[src/rtl/cnn_accel_pkg.sv]
// cnn_accel_pkg: shared types and constants for the convolution accumulator stage
package cnn_accel_pkg;
    localparam int DATA_WIDTH = 16;
    localparam int BEAT_WIDTH = 8;
    localparam logic [BEAT_WIDTH-1:0] BEAT_CNT_RST = '0;
    typedef enum logic [1:0] {IDLE, ACCUM, HOLD} acc_state_t;
endpackage

[src/rtl/conv_window_accumulator_if.sv]
// conv_window_accumulator_if: control, input-beat and result handshake bundle
interface conv_window_accumulator_if #(
    parameter int DATA_WIDTH = cnn_accel_pkg::DATA_WIDTH,
    parameter int BEAT_WIDTH = cnn_accel_pkg::BEAT_WIDTH
);
    logic                  start;
    logic [BEAT_WIDTH-1:0] beats;
    logic [DATA_WIDTH-1:0] bias;
    logic                  abort;
    logic                  in_valid;
    logic [DATA_WIDTH-1:0] in_data;
    logic                  in_ready;
    logic                  out_valid;
    logic [DATA_WIDTH-1:0] out_data;
    logic                  out_ready;
    logic                  busy;
    modport master (
        output start, beats, bias, abort, in_valid, in_data, out_ready,
        input  in_ready, out_valid, out_data, busy
    );
    modport slave (
        input  start, beats, bias, abort, in_valid, in_data, out_ready,
        output in_ready, out_valid, out_data, busy
    );
endinterface

[src/rtl/conv_window_accumulator_beat_counter.sv]
// beat_counter: loadable down-counter flagging the final beat of a window
module beat_counter
    import cnn_accel_pkg::*;
#(
    parameter int WIDTH = BEAT_WIDTH
) (
    input  logic             clk,
    input  logic             rst_n,
    input  logic             load,
    input  logic             dec,
    input  logic [WIDTH-1:0] value,
    output logic             last
);
    logic [WIDTH-1:0] remaining;
    always_ff @(posedge clk or negedge rst_n) begin
        if (!rst_n)
            remaining <= WIDTH'(BEAT_CNT_RST);
        else if (load)
            remaining <= value;
        else if (dec)
            remaining <= remaining - WIDTH'(1);
    end
    assign last = remaining == WIDTH'(1);
endmodule

[src/rtl/conv_window_accumulator.sv]
// conv_window_accumulator: sums a programmed number of partial sums onto a bias
module conv_window_accumulator #(
    parameter int DATA_WIDTH = cnn_accel_pkg::DATA_WIDTH,
    parameter int BEAT_WIDTH = cnn_accel_pkg::BEAT_WIDTH
) (
    input logic                      clk,
    input logic                      rst_n,
    conv_window_accumulator_if.slave bus
);
    import cnn_accel_pkg::*;
    acc_state_t state, next_state;
    logic [DATA_WIDTH-1:0] acc;
    logic load, take, last;
    // abort suppresses both the window load and any beat arriving with it
    assign load = state == IDLE && bus.start && !bus.abort;
    assign take = state == ACCUM && bus.in_valid && !bus.abort;
    beat_counter #(.WIDTH(BEAT_WIDTH)) u_beat_counter (
        .clk   (clk),
        .rst_n (rst_n),
        .load  (load),
        .dec   (take),
        .value (bus.beats),
        .last  (last)
    );
    always_ff @(posedge clk or negedge rst_n) begin
        if (!rst_n)
            state <= IDLE;
        else
            state <= next_state;
    end
    always_comb begin
        next_state = state;
        if (bus.abort)
            next_state = IDLE;
        else
            case (state)
                IDLE:    next_state = load ? (bus.beats != '0 ? ACCUM : HOLD) : IDLE;
                ACCUM:   next_state = take && last ? HOLD : ACCUM;
                HOLD:    next_state = bus.out_ready ? IDLE : HOLD;
                default: next_state = IDLE;
            endcase
    end
    always_ff @(posedge clk or negedge rst_n) begin
        if (!rst_n)
            acc <= '0;
        else if (load)
            acc <= bus.bias;
        else if (take)
            acc <= acc + bus.in_data;
    end
    assign bus.in_ready  = state == ACCUM;
    assign bus.out_valid = state == HOLD;
    assign bus.busy      = state != IDLE;
    assign bus.out_data  = acc;
endmodule

[src/flat_wrapper.sv]
// flat-port wrapper written by rule: the top's interface ports become plain ports
module conv_window_accumulator_flat import cnn_accel_pkg::*;
#(
    parameter int DATA_WIDTH = cnn_accel_pkg::DATA_WIDTH,
    parameter int BEAT_WIDTH = cnn_accel_pkg::BEAT_WIDTH
)
  (clk, rst_n, bus_start, bus_beats, bus_bias, bus_abort, bus_in_valid, bus_in_data, bus_out_ready, bus_in_ready, bus_out_valid, bus_out_data, bus_busy);
  conv_window_accumulator_if #(.DATA_WIDTH(DATA_WIDTH), .BEAT_WIDTH(BEAT_WIDTH)) bus_i ();
  input logic clk;
  input logic rst_n;
  input wire logic [$bits(bus_i.start)-1:0] bus_start;
  input wire logic [$bits(bus_i.beats)-1:0] bus_beats;
  input wire logic [$bits(bus_i.bias)-1:0] bus_bias;
  input wire logic [$bits(bus_i.abort)-1:0] bus_abort;
  input wire logic [$bits(bus_i.in_valid)-1:0] bus_in_valid;
  input wire logic [$bits(bus_i.in_data)-1:0] bus_in_data;
  input wire logic [$bits(bus_i.out_ready)-1:0] bus_out_ready;
  output wire logic [$bits(bus_i.in_ready)-1:0] bus_in_ready;
  output wire logic [$bits(bus_i.out_valid)-1:0] bus_out_valid;
  output wire logic [$bits(bus_i.out_data)-1:0] bus_out_data;
  output wire logic [$bits(bus_i.busy)-1:0] bus_busy;
  assign bus_i.start = bus_start;
  assign bus_i.beats = bus_beats;
  assign bus_i.bias = bus_bias;
  assign bus_i.abort = bus_abort;
  assign bus_i.in_valid = bus_in_valid;
  assign bus_i.in_data = bus_in_data;
  assign bus_i.out_ready = bus_out_ready;
  assign bus_in_ready = bus_i.in_ready;
  assign bus_out_valid = bus_i.out_valid;
  assign bus_out_data = bus_i.out_data;
  assign bus_busy = bus_i.busy;
  conv_window_accumulator #(.DATA_WIDTH(DATA_WIDTH), .BEAT_WIDTH(BEAT_WIDTH)) u_core (.clk(clk), .rst_n(rst_n), .bus(bus_i));
endmodule
[config.mk]
export PLATFORM = ihp-sg13g2
export DESIGN_NAME = conv_window_accumulator_flat
export DESIGN_NICKNAME = d
export VERILOG_FILES = /design/src/rtl/cnn_accel_pkg.sv /design/src/rtl/conv_window_accumulator_if.sv /design/src/rtl/conv_window_accumulator_beat_counter.sv /design/src/rtl/conv_window_accumulator.sv /design/src/flat_wrapper.sv
export SDC_FILE = /design/constraint.sdc
export NUM_CORES = 1
export LEC_CHECK = 0
export ABC_AREA = 1
export BUFFER_PORTS_ARGS = -buffer_cell sg13g2_buf_4
export CAP_MARGIN = 20
export CORE_MARGIN = 18
export CORE_UTILIZATION = 30
export DETAILED_ROUTE_END_ITERATION = 16
export GPL_TIMING_DRIVEN = 1
export SKIP_CTS_REPAIR_TIMING = 1
export SLEW_MARGIN = 20
export SYNTH_ARGS = -nofsm -noshare
export SYNTH_HDL_FRONTEND = slang
export SYNTH_SLANG_ARGS = --single-unit
[constraint.sdc]
create_clock -name clk -period 2.6 [get_ports clk]
set_input_delay 0.78 -clock clk [delete_from_list [all_inputs] [get_ports clk]]
set_output_delay 0.78 -clock clk [all_outputs]
set_load 0.01 [all_outputs]
==> reports/results.ini, run 1 <==
[yosys]
seq_area_frac_synth_pct=38.2
synthCells=262
synthMuxAreaShare_pct=0
synth_comb_area_leader=simple AND/OR/NAND/NOR gates
yosys.area.top_type=dfrbpq_1
synth_compound_area_share_pct=19.2
syn_nets=308
syn_area_um2=3340
synth_cell_types=25
syn_avg_cell_area_um2=12.7
synthTopCellsByArea=dfrbpq_1, nand2_1, o21ai_1
synth.top_cell.area_share_pct=38.2
synth-simple-area-share_pct=30.2
synth_xor_area_share_pct=6.09
synth-seq-cells=26
yosysWarnings=1

[sta]
fin_worst_skew_ns=0.00484
hold_viol_final=0
rsz0062_at_grt=no
min_period_ns=2.18
max_freq_mhz=459
drv_fanout=0
finalSetupTns_ns=0
fin_crit_sh_pct=83.7
finalSetupViolCount=0
tightestPinTransition_ns=0.257
slew_violations=0
whs_ns=0.323
slew_headroom_pct=89.8

[routing]
vias_per_cell=5.62
route.detailed.drc=0
drtIter0Drc=124
routed_wl_mm=7.86
ant_nets=0
firstDrtPassIters=4
drt-wirelength-per-cell_um=23.1
vias=1918

[layout]
area_growth_pct=32.0
fillers=696
fin_nets=387
drive_gt1_share_pct=24.3
num_antenna_cells=0

[hold_path]
hold_class=reg2reg

[critical_path]
cpMaxStageDelayCell=o21ai_1
path_delay_family=simple AND/OR/NAND/NOR gates
critPathCaptureType=flop
crit_buf_inv=1
cpPeakStageDelay_ns=0.16
worstPathCellList=buf_4 -> nand2_2 -> o21ai_1 -> nand2_1 -> nand2_2 -> nand2_2 -> nand2_2 -> nand2_2 -> nand2_2 -> nand3_1 -> nand2_2 -> nand3_1 -> nand2_2 -> nand2_2 -> nand3_1 -> nand3_1 -> nand2_1 -> a21oi_1 -> o21ai_1 -> nand2b_2 -> nand2_2
cp_data_arrival_time_ns=2.26
required_ns=2.68
crit_fanout=3
crit_type=in2reg
r2r_slack_ns=0.84
worstSetupStartpointType=input port
cpMostUsedCell=nand2_2

[die]
die_w_um=141
core_area_um2=10700
die_h_um=141
tapCellCount=0
start_util_pct=31.1
rows=27
ios=65
die_area_um2=20000

[run_status]
outcome=completed

[cts]
cts_buffers=5
clk_latency_ns=0.20
cts_root_buffer=buf_4
cts-htree-levels=2
ctsLongestPathBuffers=2
clkTransAtPathRegs_ns=0.05
clock_sinks=26
cts_tree=built

[place]
hpwlAfterDp_mm=6.50
io_buffers=64
place_congestion=0.509

[global_route]
grt_use_total_pct=5.51
grt_pass1_wl_mm=12.2
overflow=0
antenna_found_initial=0
grt_max_degree=9
grt_pass1_vias=1963

[power_and_ir_drop]
combPwrFrac_pct=37.9
p_int_mw=1.05
clkPwrFrac_pct=11.0
p_sw_share_pct=29.6
p_leak_nw=419
finalPower_mw=1.50
peakVddDrop_mv=3.94
power_density_nw_per_um2=341
power_switching_mw=0.445
sequentialPowerShare_pct=51.1

[run]
cap_violations=0

## cell usage in the layout (no fill, tap or decap), drive strengths merged
cell type  instances
a21o               6
a21oi             15
a221oi             3
a22oi              8
and2               1
buf               84
dfrbpq            26
inv               31
nand2             61
nand2b             7
nand3             12
nand3b             1
nand4              2
nor2              25
nor2b              3
nor3               3
nor4               3
o21ai             33
or2                3
xnor2              4
xor2              10
## final timing paths
| check | start | to | cells after the start |
|---|---|---|---|
| worst max-delay path | bus_in_data[0] | u_core.bus.out_data[14] | 21 |
| worst min-delay path | u_core.bus.out_data[12] | u_core.bus.out_data[12] | 2 |
| worst max register to register | u_core.bus.out_data[0] | u_core.bus.out_data[14] | 20 |
| worst min register to register | u_core.bus.out_data[12] | u_core.bus.out_data[12] | 2 |
| max in group asynchronous | rst_n | u_core.u_beat_counter.remaining[5] | 3 |
| min in group asynchronous | rst_n | u_core.bus.out_data[4] | 1 |
## metrics by stage
stage          instances  instance area (um2)  worst slack [ns]  utilization [%]
2_1_floorplan        262                 3340             0.462                -
3_3_place_gp         334                 4320             0.233             40.3
3_5_place_dp         334                 4320             0.210             40.3
4_1_cts              341                 4410             0.423             41.1
5_1_grt              341                 4410             0.243             41.1
6_report             341                 4410             0.424             41.1
## cells in the mapped netlist
| library cell | n |
|---|---|
| a21o_1 | 6 |
| a21oi_1 | 15 |
| a221oi_1 | 3 |
| a22oi_1 | 8 |
| and2_1 | 1 |
| buf_1 | 6 |
| buf_2 | 1 |
| dfrbpq_1 | 26 |
| inv_1 | 29 |
| nand2_1 | 49 |
| nand2_2 | 12 |
| nand2b_1 | 6 |
| nand2b_2 | 1 |
| nand3_1 | 12 |
| nand3b_1 | 1 |
| nand4_1 | 2 |
| nor2_1 | 24 |
| nor2_2 | 1 |
| nor2b_1 | 3 |
| nor3_1 | 3 |
| nor4_1 | 3 |
| o21ai_1 | 33 |
| or2_1 | 3 |
| xnor2_1 | 4 |
| xor2_1 | 10 |
## cell families after synthesis
| kind of cell | count (synthesis) |
|---|---|
| AND/OR/NAND/NOR | 121 |
| AO/OA/AOI/OAI | 65 |
| buffers and inverters | 36 |
| flip-flops | 26 |
| XOR/XNOR | 14 |
## worst register-to-register path, stage delays in order (launching register included)
cell      delay (ns)
dfrbpq_1        0.21
nand2_2         0.08
o21ai_1         0.16
nand2_1         0.10
nand2_2         0.06
nand2_2         0.05
nand2_2         0.04
nand2_2         0.05
nand2_2         0.04
nand3_1         0.13
nand2_2         0.06
nand3_1         0.09
nand2_2         0.06
nand2_2         0.05
nand3_1         0.05
nand3_1         0.11
nand2_1         0.07
a21oi_1         0.07
o21ai_1         0.06
nand2b_2        0.06
nand2_2         0.03
## power groups by stage
stage,Sequential [mW],Combinational [mW],Clock (mW)
after floorplan,0.776,0.337,0
after detailed placement,0.775,0.571,0
after global placement,0.771,0.563,0
after CTS,0.767,0.574,0.176
after global routing,0.781,0.635,0.192
final,0.766,0.568,0.166
## flip-flops by register name, indices dropped and copies added (netlist names)
register and count:
u_core.bus.out_data 16, u_core.u_beat_counter.remaining 8, u_core.state 2
## metal layers
layer / global-route usage (%) / up-vias / wire [um]
Metal4: 0 / 0 / 158
Metal1: - / 1045 / -
Metal2: 13.6 / 838 / 4210
Metal5: 0 / - / 0
Metal3: 8.94 / 35 / 3490
## final cells by class
cell class	instances	area, um2	area share (%)
clock buffer	5	72.6	1.65
clock inverter	2	10.9	0.247
inverter	29	158	3.58
multi-input combinational	200	1850	42.1
timing repair buffer	79	1040	23.6
sequential	26	1270	28.9
No activity file was read; power rests on OpenSTA's default activity.
==> run 2, diff against run 1 <==
==> constraint.sdc (replaced) <==
create_clock -name clk -period 2.1 [get_ports clk]
set_input_delay 0.63 -clock clk [delete_from_list [all_inputs] [get_ports clk]]
set_output_delay 0.63 -clock clk [all_outputs]
set_load 0.01 [all_outputs]
==> reports/results.ini, run 2 (synthesized netlist as in run 1, its figures left out) <==
[critical_path]
worstPathCellList=buf_4 -> nand2_2 -> o21ai_1 -> nand2_1 -> nand2_2 -> nand2_2 -> nand2_2 -> nand2_2 -> nand2_2 -> nand3_1 -> nand2_2 -> nand3_1 -> nand2_2 -> nand2_2 -> nand3_1 -> nand3_1 -> nand2_1 -> a21oi_1 -> o21ai_1 -> nand2b_2 -> nand2_2
cpMaxStageDelayCell=o21ai_1
required_ns=2.19  ; -0.49 ns
critPathLaunch=bus_in_data[0]
cpPeakStageDelay_ns=0.13  ; -0.03 ns
critPathCaptureType=flop
cpMostUsedCell=nand2_2
worstSetupStartpointType=input port
reg2reg_from=u_core.bus.out_data[1]
crit_type=in2reg
crit_fanout=2  ; -1
cp_data_arrival_time_ns=2.01  ; -0.25 ns

[hold_path]
hold_class=reg2reg
holdCritStartpoint=u_core.bus.out_data[11]

[layout]
layout_commonest_cell=buf_4
largest_reg_flops=16  ; unchanged
fillers=703  ; +1.0%
fin_nets=395  ; +2.1%
multi_input_area_um2=1850  ; unchanged
area_growth_pct=33.9
final_cell_mix=buf_4, nand2_1, o21ai_1
drive_gt1_share_pct=24.4  ; about the same
num_antenna_cells=0  ; unchanged
seq_area_um2=1270  ; unchanged

[routing]
drt-wirelength-per-cell_um=22.2  ; -3.6%
firstDrtPassIters=4  ; unchanged
route.detailed.drc=0  ; unchanged
vias_per_cell=5.50  ; -2.1%
drtIter0Drc=90  ; -27%
wl_metal2_mm=4.21  ; unchanged
ant_nets=0  ; unchanged
vias=1921  ; +0.16%
wl_metal3_mm=3.44  ; -1.5%
routed_wl_mm=7.76  ; -1.4%
route.metal4.wl_um=101  ; -36%

[power_and_ir_drop]
finalPower_mw=1.87  ; +25%
peakVddDrop_mv=12.0  ; +200%
power_density_nw_per_um2=418  ; +23%
p_leak_nw=414  ; -1.2%

[cts]
ctsLongestPathBuffers=2  ; unchanged
cts-htree-levels=2  ; unchanged
cts_root_buffer=buf_4
clk_latency_ns=0.20  ; about the same
clkTransAtPathRegs_ns=0.05  ; about the same
clock_sinks=26  ; unchanged
cts_buffers=5  ; unchanged
cts_tree=built

[global_route]
antenna_found_initial=0  ; unchanged
grt_pass1_wl_mm=12.1  ; -0.77%
grt_pass1_vias=1934  ; -1.5%
grt_max_degree=9  ; unchanged
grt_use_total_pct=5.39  ; -0.12 points
overflow=0  ; unchanged

[sta]
fin_crit_sh_pct=91.4
finalSetupTns_ns=0  ; unchanged
rsz0062_at_grt=no
max_freq_mhz=521
slew_headroom_pct=89.4  ; -0.31 points
hold_viol_final=0  ; unchanged
fin_worst_skew_ns=0.00264  ; -0.00220 ns
drv_fanout=0  ; unchanged
min_period_ns=1.92
slew_violations=0  ; unchanged
tightestPinTransition_ns=0.265  ; +0.00790 ns
finalSetupViolCount=0  ; unchanged

[die]
start_util_pct=31.1  ; unchanged
die_h_um=141  ; unchanged
rows=27  ; unchanged
tapCellCount=0  ; unchanged
core_area_um2=10700  ; unchanged
ios=65  ; unchanged
die_area_um2=20000  ; unchanged
die_w_um=141  ; unchanged

[run]
cap_violations=0  ; unchanged

[place]
place_congestion=0.517  ; +1.5%
hpwlAfterDp_mm=6.46  ; -0.62%
io_buffers=64  ; unchanged

[run_status]
outcome=completed

## run 2: layer usage
metal / GRT usage, % / share of wire (%)
Metal4: 0.0234 / 1.3
Metal2: 13.2 / 54
Metal5: 0 / 0
Metal3: 8.83 / 44
## run 2: where the power goes
| part | switching (mW) | internal [mW] | total, mW |
|---|---|---|---|
| clock | 0.115 | 0.0912 | 0.207 |
| combinational | 0.349 | 0.364 | 0.712 |
| sequential | 0.0881 | 0.861 | 0.949 |
## run 2: final timing paths
kind / endpoint / slack, ns / cells after the start
setup / recovery: u_core.bus.out_data[14] / 0.18 / 21
hold / removal: u_core.bus.out_data[11] / 0.32 / 2
setup reg to reg: u_core.bus.out_data[14] / 0.44 / 20
hold reg to reg: u_core.bus.out_data[11] / 0.32 / 2
max in group asynchronous: u_core.bus.out_data[14] / 1.06 / 3
min in group asynchronous: u_core.bus.out_data[3] / 0.64 / 1
## run 2: cell type report
type | instances | area share (%)
Clock inverter | 2 | 0.244
Sequential cell | 26 | 28.5
Inverter | 29 | 3.53
Multi-Input combinational cell | 200 | 41.5
Timing Repair Buffer | 87 | 24.6
Clock buffer | 5 | 1.62
## run 2: critical path: cells and delay by family
kind            cells  cell delay, ns
compound gates      3            0.26
simple gates       17            1.06
buf+inv             1            0.07
## run 2: through the flow
step	cells	cell area, um2	hold slack [ns]	util, %	setup WS (ns)
after global placement	342	4380	0.302	40.9	-0.00337
after floorplan	262	3340	0.288	-	0.112
final	349	4470	0.319	41.6	0.180
after CTS	349	4470	0.326	41.6	0.188
after global routing	349	4470	0.342	41.6	0.0255
after detailed placement	342	4380	0.311	40.9	-0.0286
